==> config.mk <==
export PLATFORM = ihp-sg13g2
export DESIGN_NAME = interrupt_controller
export DESIGN_NICKNAME = d
export VERILOG_FILES = /design/src/rtl/intr_pkg.sv /design/src/rtl/intr_priority_encoder.sv /design/src/rtl/interrupt_controller.sv
export SDC_FILE = /design/constraint.sdc
export NUM_CORES = 1
export LEC_CHECK = 0
export BUFFER_PORTS_ARGS = -buffer_cell sg13g2_buf_2
export CAP_MARGIN = 20
export CORE_AREA = 18 18 81 84
export DETAILED_ROUTE_END_ITERATION = 8
export DIE_AREA = 0 0 99 102
export MAX_ROUTING_LAYER = Metal4
export PLACE_DENSITY = 0.79
export SKIP_CTS_REPAIR_TIMING = 1
export SYNTH_ARGS = -nofsm -noshare
export SYNTH_HDL_FRONTEND = slang
export SYNTH_HIERARCHICAL = 1
export SYNTH_SLANG_ARGS = --single-unit
==> constraint.sdc <==
create_clock -name clk -period 1.7 [get_ports clk]
set_input_delay 0.17 -clock clk [delete_from_list [all_inputs] [get_ports clk]]
set_output_delay 0.17 -clock clk [all_outputs]
set_load 0.005 [all_outputs]
==> src/rtl/intr_pkg.sv <==
// Shared register map for the interrupt controller.
package intr_pkg;
    localparam logic [1:0] INTR_ADDR_ENABLE  = 2'd0;
    localparam logic [1:0] INTR_ADDR_PENDING = 2'd1;
    localparam logic [1:0] INTR_ADDR_MODE    = 2'd2;
    localparam logic [1:0] INTR_ADDR_SOFT    = 2'd3;
endpackage

==> src/rtl/intr_priority_encoder.sv <==
// Fixed-priority encoder: reports the lowest-numbered active source.
module intr_priority_encoder #(
    parameter int N_SRC = 4,
    parameter int ID_W  = (N_SRC > 1) ? $clog2(N_SRC) : 1
) (
    input  logic [N_SRC-1:0] active,
    output logic             any,
    output logic [ID_W-1:0]  id
);
    always_comb begin
        any = |active;
        id  = '0;
        // Scan downwards so the lowest set index is the last one assigned.
        for (int i = N_SRC - 1; i >= 0; i--) begin
            if (active[i]) begin
                id = ID_W'(i);
            end
        end
    end
endmodule

==> src/rtl/interrupt_controller.sv <==
// Multi-source interrupt controller with per-source enable, edge/level mode,
// W1C/soft-set pending register, ack handshake and registered irq/id outputs.
module interrupt_controller
    import intr_pkg::*;
#(
    parameter int N_SRC = 4,
    parameter int ID_W  = (N_SRC > 1) ? $clog2(N_SRC) : 1
) (
    input  logic             clk,
    input  logic             rst,
    input  logic [N_SRC-1:0] src_in,
    input  logic             write_signal,
    input  logic [1:0]       write_addr,
    input  logic [N_SRC-1:0] write_data,
    input  logic [1:0]       read_addr,
    output logic [N_SRC-1:0] read_data,
    input  logic             irq_ack,
    output logic             interrupt_signal,
    output logic [ID_W-1:0]  irq_id
);
    logic [N_SRC-1:0] enable_reg;
    logic [N_SRC-1:0] mode_reg;
    logic [N_SRC-1:0] pending_reg;
    logic [N_SRC-1:0] src_prev_reg;
    logic [N_SRC-1:0] pending_next;
    logic [N_SRC-1:0] active;
    logic             any_active;
    logic [ID_W-1:0]  top_id;

    logic wr_enable, wr_pending, wr_mode, wr_soft, ack_valid;

    assign wr_enable  = write_signal && (write_addr == INTR_ADDR_ENABLE);
    assign wr_pending = write_signal && (write_addr == INTR_ADDR_PENDING);
    assign wr_mode    = write_signal && (write_addr == INTR_ADDR_MODE);
    assign wr_soft    = write_signal && (write_addr == INTR_ADDR_SOFT);
    assign ack_valid  = irq_ack && interrupt_signal;

    generate
        for (genvar gi = 0; gi < N_SRC; gi++) begin : g_src
            logic rise, set_bit, clr_bit;
            assign rise    = src_in[gi] & ~src_prev_reg[gi];
            assign set_bit = rise | (wr_soft & write_data[gi]);
            assign clr_bit = (wr_pending & write_data[gi]) |
                             (ack_valid & (irq_id == ID_W'(gi)));
            // Set beats clear so a new event arriving with a clear is never lost.
            assign pending_next[gi] = mode_reg[gi]
                                    ? (set_bit | (~clr_bit & pending_reg[gi]))
                                    : src_in[gi];
        end
    endgenerate

    assign active = pending_reg & enable_reg;

    intr_priority_encoder #(
        .N_SRC (N_SRC),
        .ID_W  (ID_W)
    ) u_prio (
        .active (active),
        .any    (any_active),
        .id     (top_id)
    );

    // src_prev follows src_in every cycle, so a level->edge mode switch
    // starts from the current line value and cannot see a false rise.
    always_ff @(posedge clk or posedge rst) begin
        if (rst) begin
            enable_reg       <= '0;
            mode_reg         <= '1;
            pending_reg      <= '0;
            src_prev_reg     <= '0;
            interrupt_signal <= 1'b0;
            irq_id           <= '0;
        end else begin
            if (wr_enable) enable_reg <= write_data;
            if (wr_mode)   mode_reg   <= write_data;
            pending_reg      <= pending_next;
            src_prev_reg     <= src_in;
            interrupt_signal <= any_active;
            irq_id           <= any_active ? top_id : '0;
        end
    end

    always_comb begin
        read_data = '0;
        case (read_addr)
            INTR_ADDR_ENABLE:  read_data = enable_reg;
            INTR_ADDR_PENDING: read_data = pending_reg;
            INTR_ADDR_MODE:    read_data = mode_reg;
            default:           read_data = src_in;
        endcase
    end
endmodule

==> ihp-sg13g2_excerpts/config.mk <==
# From ihp-sg13g2/config.mk (excerpt)
# A value set with ?= is a default, which the design's own settings replace.
export DONT_USE_CELLS += \
sg13g2_lgcp_1 \
sg13g2_sighold \
sg13g2_slgcp_1 \
sg13g2_dfrbp_2
export IO_PLACER_V ?= Metal2
export IO_PLACER_H ?= Metal3
export MIN_ROUTING_LAYER    ?= Metal2
export MAX_ROUTING_LAYER    ?= Metal5
==> ihp-sg13g2_excerpts/tech.lef <==
# From ihp-sg13g2/lef/sg13g2_tech.lef (excerpt)
LAYER Metal1
  TYPE ROUTING ;
  DIRECTION HORIZONTAL ;
  PITCH 0.42 ;
  WIDTH 0.16 ;
END Metal1
LAYER Metal2
  TYPE ROUTING ;
  DIRECTION VERTICAL ;
  PITCH 0.48 ;
  WIDTH 0.20 ;
END Metal2
LAYER Metal3
  TYPE ROUTING ;
  DIRECTION HORIZONTAL ;
  PITCH 0.42 ;
  WIDTH 0.20 ;
END Metal3
LAYER Metal4
  TYPE ROUTING ;
  DIRECTION VERTICAL ;
  PITCH 0.48 ;
  WIDTH 0.20 ;
END Metal4
LAYER Metal5
  TYPE ROUTING ;
  DIRECTION HORIZONTAL ;
  PITCH 0.42 ;
  WIDTH 0.20 ;
END Metal5
# From ihp-sg13g2/lef/sg13g2_stdcell.lef (excerpt)
SITE CoreSite
  CLASS CORE ;
  SIZE 0.48 BY 3.78 ;
END CoreSite
==> ihp-sg13g2_excerpts/setRC.tcl <==
# From ihp-sg13g2/setRC.tcl (excerpt)
# Resistance in kohm and capacitance in pF, per um of wire. Final timing uses extracted values instead.
set_layer_rc -layer Metal2 -resistance 2.53519E-03 -capacitance 1.69121E-04
set_layer_rc -layer Metal3 -resistance 1.54329E-03 -capacitance 1.82832E-04
set_layer_rc -layer Metal4 -resistance 6.31424E-04 -capacitance 1.66454E-04
set_layer_rc -layer Metal5 -resistance 6.84051E-04 -capacitance 8.57431E-05
set_wire_rc -signal -resistance 2.07259E-03 -capacitance 1.73072E-04
set_wire_rc -clock -resistance 2.48603E-03 -capacitance 1.44812E-04
==> ihp-sg13g2_excerpts/cells.lib <==
/* Parts of the Liberty data used for synthesis and timing (excerpt, values as in the source). It
   holds, for a selection of cell families, the type with the most instances after synthesis of run
   1. It also covers part of the worst setup path after synthesis of run 1. Some of that path's arcs
   have their delay table, in full. Where several tables fit an arc's edges, the slowest sets its
   delay; tables that set no delay on this path are left out. Everything else is left out. */
/* ihp-sg13g2/lib/sg13g2_stdcell_typ_1p20V_25C.lib */
library (sg13g2_stdcell_typ_1p20V_25C) {
  delay_model : table_lookup;
  capacitive_load_unit (1,pf);
  leakage_power_unit : "1pW";
  time_unit : "1ns";
  voltage_unit : "1V";
  nom_temperature : 25;
  nom_voltage : 1.2;
  operating_conditions (sg13g2_stdcell_typ_1p20V_25C) {
    process : 1;
    temperature : 25;
    voltage : 1.2;
  }
  lu_table_template (TIMING_DELAY_7x7ds1) {
    variable_1 : input_net_transition;
    variable_2 : total_output_net_capacitance;
  }
  cell (sg13g2_buf_2) {
    area : 9.072;
    pin (X) {
      direction : "output";
      function : "A";
      max_capacitance : 0.6;
      timing () {
        related_pin : "A";
        timing_sense : positive_unate;
        timing_type : combinational;
        cell_rise (TIMING_DELAY_7x7ds1) {
          index_1 ("0.0186, 0.0966, 0.174, 0.3294, 0.6408, 1.263, 2.5074");
          index_2 ("0.001, 0.0468, 0.078, 0.1296, 0.216, 0.36, 0.6");
          values ( \
            "0.0560683, 0.126202, 0.169967, 0.241918, 0.362315, 0.562233, 0.895548", \
            "0.0935084, 0.164723, 0.20844, 0.280341, 0.400506, 0.601202, 0.934418", \
            "0.117733, 0.190429, 0.234213, 0.306203, 0.42641, 0.626761, 0.960431", \
            "0.152792, 0.229717, 0.272788, 0.344359, 0.46425, 0.664215, 0.997503", \
            "0.200937, 0.287749, 0.330368, 0.401223, 0.520785, 0.719891, 1.05289", \
            "0.26609, 0.368462, 0.411913, 0.48229, 0.601108, 0.800279, 1.13212", \
            "0.354724, 0.48041, 0.528316, 0.600564, 0.719995, 0.917843, 1.24889" \
          );
        }
      }
    }
    pin (A) {
      direction : "input";
      capacitance : 0.00261926;
    }
  }
  cell (sg13g2_dfrbpq_1) {
    area : 48.9888;
    cell_leakage_power : 510.516;
    pin (Q) {
      direction : "output";
      function : "IQ";
      max_capacitance : 0.3;
    }
    pin (CLK) {
      direction : "input";
      capacitance : 0.00276968;
    }
    pin (D) {
      direction : "input";
      capacitance : 0.00141962;
    }
    pin (RESET_B) {
      direction : "input";
      capacitance : 0.00508666;
    }
    ff (IQ,IQN) {
      clear : "RESET_B'";
      clocked_on : "CLK";
      next_state : "D";
    }
  }
  cell (sg13g2_mux4_1) {
    area : 38.1024;
    pin (X) {
      direction : "output";
      function : "(A0*(!S0*!S1))+(A1*(S0*!S1))+(A2*(!S0*S1))+(A3*(S0*S1))";
      max_capacitance : 0.3;
      timing () {
        related_pin : "S0";
        timing_sense : negative_unate;
        timing_type : combinational;
        when : "(A2 * !A3 * S1)";
        cell_fall (TIMING_DELAY_7x7ds1) {
          index_1 ("0.0186, 0.0966, 0.174, 0.3294, 0.6408, 1.263, 2.5074");
          index_2 ("0.001, 0.0234, 0.039, 0.0648, 0.108, 0.18, 0.3");
          values ( \
            "0.194835, 0.275779, 0.316005, 0.376246, 0.473544, 0.633285, 0.898353", \
            "0.234428, 0.315231, 0.355565, 0.416041, 0.513167, 0.672991, 0.938279", \
            "0.259685, 0.3404, 0.380296, 0.440952, 0.538142, 0.697789, 0.963171", \
            "0.296848, 0.377372, 0.417106, 0.477745, 0.574825, 0.734406, 0.999884", \
            "0.352369, 0.433161, 0.472763, 0.533236, 0.630368, 0.789764, 1.05485", \
            "0.432988, 0.514317, 0.554269, 0.61458, 0.711835, 0.871289, 1.13639", \
            "0.545097, 0.628162, 0.66899, 0.729649, 0.827378, 0.987331, 1.25271" \
          );
        }
      }
    }
    pin (A0) {
      direction : "input";
      capacitance : 0.0027824;
    }
    pin (A1) {
      direction : "input";
      capacitance : 0.00275974;
    }
    pin (A2) {
      direction : "input";
      capacitance : 0.00278105;
    }
    pin (A3) {
      direction : "input";
      capacitance : 0.00284281;
    }
    pin (S0) {
      direction : "input";
      capacitance : 0.00824878;
    }
    pin (S1) {
      direction : "input";
      capacitance : 0.00501805;
    }
  }
  cell (sg13g2_nand3_1) {
    area : 9.072;
    cell_leakage_power : 87.1848;
    pin (Y) {
      direction : "output";
      function : "!(A*B*C)";
      max_capacitance : 0.3;
    }
    pin (A) {
      direction : "input";
      capacitance : 0.00287977;
    }
    pin (B) {
      direction : "input";
      capacitance : 0.00300949;
    }
    pin (C) {
      direction : "input";
      capacitance : 0.00297917;
    }
  }
  cell (sg13g2_o21ai_1) {
    area : 9.072;
    cell_leakage_power : 126.64;
    pin (Y) {
      direction : "output";
      function : "!((A1+A2)*B1)";
      max_capacitance : 0.3;
    }
    pin (A1) {
      direction : "input";
      capacitance : 0.00337155;
    }
    pin (A2) {
      direction : "input";
      capacitance : 0.0033406;
    }
    pin (B1) {
      direction : "input";
      capacitance : 0.00320963;
    }
  }
}
The excerpt's cells in the synthesized netlist of run 1
{"cell_type": "dfrbpq_1", "count": 19, "total_area_um2": 930.8}
{"cell_type": "o21ai_1", "count": 9, "total_area_um2": 81.6}
{"cell_type": "nand3_1", "count": 8, "total_area_um2": 72.6}
{"cell_type": "mux4_1", "count": 4, "total_area_um2": 152.4}
{"cell_type": "buf_2", "count": 2, "total_area_um2": 18.1}
{"cell_type": "types not in the excerpt (15)", "count": 48, "total_area_um2": 468.0}
{"cell_type": "all cells", "count": 90, "total_area_um2": 1723.6}

Slew, load and delay along the worst setup path after synthesis of run 1
Ideal clock, no wire load.
{"block": "synth_path_start", "path_type": "input-to-output", "port_arrival_ns": 0.1700}
{"cell_type": "buf_2", "pins": "A -> X", "edge_in_out": "rise -> rise", "in_slew_ns": 0.0000, "fanout": 4, "load_cap_pF": 0.0393, "cell_delay_ns": 0.1056}
{"cell_type": "mux4_1", "pins": "S0 -> X", "edge_in_out": "rise -> fall", "in_slew_ns": 0.0893, "fanout": 1, "load_cap_pF": 0.0050, "cell_delay_ns": 0.2452}
{"block": "synth_path_end", "t_arrival_ns": 0.5208, "t_required_ns": 1.5300, "setup_slack_ns": 1.0092}

==> run metrics, run 1 <==
status finished, final reports clean; I/O pins 23; slowest cell delay on critical path 0.23 ns; Initial Util 42.99%; initial DRC count 39; most frequent cells in the layout buf_2, dfrbpq_1, o21ai_1, inv_1, nand3_1; H-tree depth 2; XOR/XNOR Fraction of Synth Area 0%; gr ovfl total 0; syn nets 106; CTS tree built; Crit path required time 1.53 ns; pin count of the biggest net entering global routing 9; WL/cell 27.50 um; Metal2 wire length 1683 um; root buffer selected by CTS buf_2; vias in the first global route 769; GPL Wtd Cong 0.6123; multi-input logic area 720.3 um2; maxcap violations 0; Worst VDD drop 2626 uV; number of port buffers 22; CP max-delay cell dfrbpq_1; WL Metal4 19 um; Row Count 17; Layout Skew 0.003776 ns; post-synthesis simple-gate area fraction 21.26%; Post-Route WL 3245 um; initial antenna violation count 0; Pre-antenna DRT Iters 4; Leakage Power 135.6 nW; Hold Vio Cnt, Final 0; fin nets 135; Max Clk Rate 1.081 GHz; commonest non-fill, non-tap cell in the layout buf_2; crit path DAT 0.75 ns; Util after Layout 49.14%; period utilisation layout 54.40%; Crit Path Max Fanout 4; CTS sink count 19; worst-case clock buffer depth 2; relative slew slack 89.35%; well tap count 0; Yosys top cell area share 54.00%; Avg Cell Area, Syn 19.15 um2; family with the most delay on the worst path flip-flops; Worst Hold Class in -> reg; CP Launch Type flip-flop; share of layout cells above drive strength 1 26.27%; synthesized flop and latch total 19; Seq/Total Area, Yosys 54.00%; cell taking the most area after synthesis dfrbpq_1; # setup viols final 0; die area 10,100 um2; power density cells 550.4 nW/um2; main area contributors after synthesis dfrbpq_1, mux4_1, o21ai_1, mux2_1, nand3_1; Die Span X 99 um; worst path cell trace inv_1 -> mux4_1 -> buf_2; mux cell area share after synthesis 13.05%; Via density 6.144; RSZ-0062 raised after global routing false; compound-cell area share of the yosys netlist 7.468%; post-synth cell types 20; WS Path Type reg -> out; min cycle time layout 0.9248 ns; post-synth design cell area 1724 um2; Metal3 WL post-DR 1542 um; Gate Count Post-Synth 90; antenna fix cells 0; CTS Buf Count 5; Syn-to-layout area delta 14.32%; max-slew violation count 0; Final HPWL DP 2617 um; core area 4010 um2; Final TNS setup 0 ns; DR DRC count 0; combinational family with the most area after synthesis simple AND/OR/NAND/NOR gates; clock latency on the worst-skew pair 0.19 ns; Die Ht 102 um; via count 725; post-route ant nets 0; actual slew at the worst max-slew pin 0.2672 ns; sum of buffers and inverters on the critical path 2; Yosys warnings 4; first-pass GRT wire length 5112 um; kind of end point of the critical path output pin; fillers 242; clock transition at the registers of the reported paths 0.06 ns; All-Layer GR Usage 6.825%; register area 930.8 um2; max-fanout violation count 0
[per-stage QoR]
stage	total power, mW	instance area, um2	cells	hold slack (ns)	setup slack [ns]
floorplan	0.8539	1724	90	0.2022	1.009
global placement	0.9262	1920	112	0.2739	0.8637
detailed placement	0.9377	1920	112	0.2774	0.8499
CTS	1.092	1970	118	0.06596	0.7714
global route	1.144	1970	118	0.04139	0.6948
finish	1.085	1970	118	0.07026	0.7752
[power breakdown]
group          total [mW]  internal [mW]  switching [mW]
Clock               0.158         0.0602          0.0976
Combinational       0.188          0.103          0.0851
Sequential          0.739          0.696          0.0433
[per-layer routing]
metal   GRT usage (%)  vias up  share of wire (%)
Metal1              -      391                  -
Metal2          12.18      330                 52
Metal3          7.990        4                 48
Metal4              0        0               0.59
Metal5              -        -                  0
[worst reg2reg max path, stage by stage, from the launching register on]
cell      delay [ns]
dfrbpq_1        0.20
and2_1          0.09
nor2_2          0.07
nand3b_1        0.12
and2_1          0.10
[kinds of logic (layout without fill, tap and decap cells)]
family          count (synthesis)  in the layout
buf+inv                        11             39
flops                          19             19
mux                             8              8
compound gates                 13             13
simple gates                   39             39
[layout make-up]
cell class	count	share of cell area, %
timing repair buffer	24	10.87
multi-input combinational	60	36.56
sequential	19	47.24
clock inverter	1	0.2762
clock buffer	5	2.302
inverter	9	2.762
[worst paths after layout]
check                      cells after the start      startpoint              end  slack (ns)
max in group asynchronous                      3             rst    enable_reg[2]        1.15
min in group asynchronous                      2             rst  src_prev_reg[2]        0.25
setup / recovery                               3     mode_reg[3]     read_data[3]        0.78
setup reg to reg                               4   enable_reg[3]        irq_id[0]        1.01
hold reg to reg                                2  pending_reg[2]   pending_reg[2]        0.32
hold / removal                                 1       src_in[0]  src_prev_reg[0]        0.07
[synthesized netlist by cell type, drive strengths merged]
cell    number
dfrbpq      19
inv          9
o21ai        9
nand3        8
and2         6
nand2        6
nand2b       5
mux2         4
mux4         4
nor2b        4
nor3         4
a22oi        3
buf          2
nand3b       2
nand4        2
a21oi        1
and3         1
nor2         1
Note: power is estimated with default switching activity, not from simulation.
==> run 2, diff against run 1 <==
--- a/config.mk
+++ b/config.mk
@@ -11,7 +11,7 @@
 export DETAILED_ROUTE_END_ITERATION = 8
 export DIE_AREA = 0 0 99 102
 export MAX_ROUTING_LAYER = Metal4
-export PLACE_DENSITY = 0.79
+export PLACE_DENSITY = 0.82
 export SKIP_CTS_REPAIR_TIMING = 1
 export SYNTH_ARGS = -nofsm -noshare
 export SYNTH_HDL_FRONTEND = slang
==> constraint.sdc (replaced) <==
create_clock -name clk -period 0.8 [get_ports clk]
set_input_delay 0.08 -clock clk [delete_from_list [all_inputs] [get_ports clk]]
set_output_delay 0.08 -clock clk [all_outputs]
set_load 0.005 [all_outputs]
==> run 2 against run 1 <==
Total power up 120%. Via count up 7.9%. Clock skew up 0.0019 ns. Sequential share of layout area down 3.3 points. Die area unchanged. Flip-flop and latch count unchanged. Wire length up 2.8%. Sequential power up 110%. Count of clock-buffer cells in the layout unchanged.
==> run metrics, run 2 (synthesis results as in run 1) <==
Cell Area, Placed 1943 um2; Row Count 17; Crit path required time 0.72 ns; worst-case clock buffer depth 2; I/O pins 23; Leakage Power 126.6 nW; Final TNS setup 0 ns; core area 4010 um2; first-pass GRT wire length 5241 um; pin count of the biggest net entering global routing 9; Final HPWL DP 2607 um; relative slew slack 92.25%; Via density 5.836; DR DRC count 0; setup ws final 0.01210 ns; Crit Path Max Fanout 4; Die Ht 102 um; Placed Instances 115; Hold Vio Cnt, Final 0; H-tree depth 2; reg2reg setup slack 0.07 ns; Util after Layout 53.44%; Cell Count, Final, Fillers Out 134; Pre-antenna DRT Iters 4; All-Layer GR Usage 6.955%; most frequent cells in the layout buf_2, dfrbpq_1, buf_1; initial antenna violation count 0; CP Launch Type flip-flop; min cycle time layout 0.7879 ns; well tap count 0; Layout Skew 0.005631 ns; maxcap violations 0; CTS tree built; share of layout cells above drive strength 1 31.34%; dpl ws 0.07007 ns; die area 10,100 um2; Total Power 2.373 mW; RSZ-0062 raised after global routing true; Fin Hold WS 0.05223 ns; Syn-to-layout area delta 24.32%; Worst Hold Class in -> reg; status finished, final reports clean; root buffer selected by CTS buf_2; number of port buffers 22; Initial Util 42.99%; fillers 233; CTS Buf Count 5; CTS sink count 19; Post-Route WL 3336 um; Worst VDD drop 6227 uV; clock transition at the registers of the reported paths 0.06 ns; Die Span X 99 um; clock latency on the worst-skew pair 0.19 ns; max-slew violation count 0; WL/cell 24.90 um; power density cells 1108 nW/um2; post-route ant nets 0; Design Area, Final 2143 um2; gr ovfl total 0; actual slew at the worst max-slew pin 0.1943 ns; max-fanout violation count 0; kind of end point of the critical path output pin; crit path DAT 0.71 ns; # setup viols final 0; antenna fix cells 0; WS Path Type reg -> out; GPL Wtd Cong 0.6332; Max Clk Rate 1.269 GHz; initial DRC count 42; period utilisation layout 98.49%; vias in the first global route 831; commonest non-fill, non-tap cell in the layout buf_2; fin nets 151; via count 782
==> run 2: cell count changes in the layout (fill, tap and decap cells not counted), sizes merged <==
cell         before  now
buf              29   41
dlygate4sd3       0    4
==> run 2: power by group <==
| group | switching [mW] | internal, mW |
|---|---|---|
| Clock | 0.203 | 0.128 |
| Sequential | 0.0922 | 1.49 |
| Combinational | 0.203 | 0.255 |
==> run 2: metal layers <==
layer / vias to the layer above / wire (um) / global-route usage, %
Metal4: 0 / 31 / 0
Metal5: - / 0 / -
Metal3: 8 / 1471 / 8.250
Metal2: 351 / 1834 / 12.27
Metal1: 423 / - / -
==> run 2: final cells by class <==
cell class,instances,area [um2],share of cell area (%)
Inverter,9,61.69,2.879
Sequential cell,19,941.7,43.95
Timing Repair Buffer,40,368.3,17.19
Multi-Input combinational cell,60,720.3,33.62
Clock inverter,1,5.443,0.2540
Clock buffer,5,45.36,2.117
==> run 2: path summary, 6_finish.rpt <==
kind / end / startpoint / depth (start not counted)
worst min register to register: pending_reg[0] / pending_reg[0] / 2
worst max-delay path: read_data[2] / mode_reg[2] / 3
max in group asynchronous: irq_id[1] / rst / 3
worst max register to register: irq_id[0] / enable_reg[3] / 4
min in group asynchronous: mode_reg[2] / rst / 2
worst min-delay path: mode_reg[3] / write_data[3] / 2
==> run 2: worst max-delay path, stage by stage (launching register included) <==
cell and delay, ns:
dfrbpq_2 0.21, inv_2 0.03, mux4_1 0.19, buf_2 0.09
==> run 3, diff against run 2 <==
--- a/config.mk
+++ b/config.mk
@@ -12,6 +12,7 @@
 export DIE_AREA = 0 0 99 102
 export MAX_ROUTING_LAYER = Metal4
 export PLACE_DENSITY = 0.82
+export RECOVER_POWER = 50
 export SKIP_CTS_REPAIR_TIMING = 1
 export SYNTH_ARGS = -nofsm -noshare
 export SYNTH_HDL_FRONTEND = slang
==> run 3 against run 2 <==
Clock skew fell by 0.00064 ns. Maximum frequency about the same. Die area unchanged. Critical path type unchanged. Register-to-register slack is essentially flat. Count of clock-buffer cells in the layout did not move. Sequential share of layout area is 0.19 points higher. Via count fell by 0.77%.
==> run metrics, run 3 (synthesis results as in run 1) <==
Placed Instances 115; fillers 233; Leakage Power 127.0 nW; share of layout cells above drive strength 1 27.61%; Crit Path Max Fanout 4; worst-case clock buffer depth 2; via count 776; Hold Vio Cnt, Final 0; RSZ-0062 raised after global routing true; Via density 5.791; die area 10,100 um2; I/O pins 23; WS Path Type reg -> out; All-Layer GR Usage 6.955%; Row Count 17; clock transition at the registers of the reported paths 0.06 ns; Die Ht 102 um; Final HPWL DP 2607 um; WL/cell 24.78 um; Util after Layout 53.21%; Syn-to-layout area delta 23.79%; Die Span X 99 um; gr ovfl total 0; Final TNS setup 0 ns; commonest non-fill, non-tap cell in the layout buf_2; initial DRC count 41; status finished, final reports clean; Cell Area, Placed 1943 um2; dpl ws 0.07007 ns; CTS tree built; Pre-antenna DRT Iters 4; post-route ant nets 0; min cycle time layout 0.7877 ns; kind of end point of the critical path output pin; CTS sink count 19; antenna fix cells 0; core area 4010 um2; actual slew at the worst max-slew pin 0.2100 ns; maxcap violations 0; max-slew violation count 0; relative slew slack 91.63%; crit path DAT 0.71 ns; Worst R2R Start enable_reg[3]; Total Power 2.371 mW; fin nets 151; Post-Route WL 3321 um; root buffer selected by CTS buf_2; Design Area, Final 2134 um2; Crit path required time 0.72 ns; hold path startpoint write_data[3]; Worst Hold Class in -> reg; max-fanout violation count 0; CP Launch Type flip-flop; clock latency on the worst-skew pair 0.19 ns; Worst Setup SP mode_reg[2]; vias in the first global route 831; DR DRC count 0; Cell Count, Final, Fillers Out 134; CTS Buf Count 5; pin count of the biggest net entering global routing 9; Initial Util 42.99%; most frequent cells in the layout buf_2, buf_1, dfrbpq_1; GPL Wtd Cong 0.6332; Worst VDD drop 5416 uV; Fin Hold WS 0.05262 ns; first-pass GRT wire length 5241 um; initial antenna violation count 0; H-tree depth 2; period utilisation layout 98.46%; number of port buffers 22; Max Clk Rate 1.270 GHz; well tap count 0; power density cells 1111 nW/um2; Layout Skew 0.004987 ns; # setup viols final 0; setup ws final 0.01230 ns
## run 3: changes by cell type in the layout (fill, tap and decap cells not counted)
cell	change
buf_2	-5
buf_1	+5
## run 3: critical path, cell delays in order (launching register included)
cell and delay [ns]:
dfrbpq_2 0.21, inv_2 0.03, mux4_1 0.19, buf_2 0.09
## run 3: power by group
| part | total [mW] | switching [mW] | internal, mW |
|---|---|---|---|
| registers | 1.58 | 0.0923 | 1.49 |
| logic | 0.455 | 0.203 | 0.252 |
| clock network | 0.332 | 0.204 | 0.128 |
## run 3: area by class of cell
| cell class | count | area (um2) | area share (%) |
|---|---|---|---|
| flip-flops and latches | 19 | 941.7 | 44.13 |
| multi-input cells | 60 | 720.3 | 33.76 |
| repair buffers | 40 | 359.3 | 16.84 |
| inverters | 9 | 61.69 | 2.891 |
| clock buffers | 5 | 45.36 | 2.126 |
| clock inverters | 1 | 5.443 | 0.2551 |
## run 3: final timing paths
| check | endpoint | slack, ns | depth (start not counted) |
|---|---|---|---|
| max | read_data[2] | 0.01 | 3 |
| min reg2reg | pending_reg[0] | 0.32 | 2 |
| min | mode_reg[3] | 0.05 | 2 |
| min in group asynchronous | mode_reg[2] | 0.23 | 2 |
| max reg2reg | irq_id[0] | 0.08 | 4 |
| max in group asynchronous | irq_id[1] | 0.29 | 3 |
## run 3: layer usage
metal | global-route usage [%] | wire length [um] | vias up
Metal1 | - | - | 424
Metal3 | 8.250 | 1467 | 8
Metal5 | - | 0 | -
Metal2 | 12.27 | 1821 | 344
Metal4 | 0 | 31 | 0
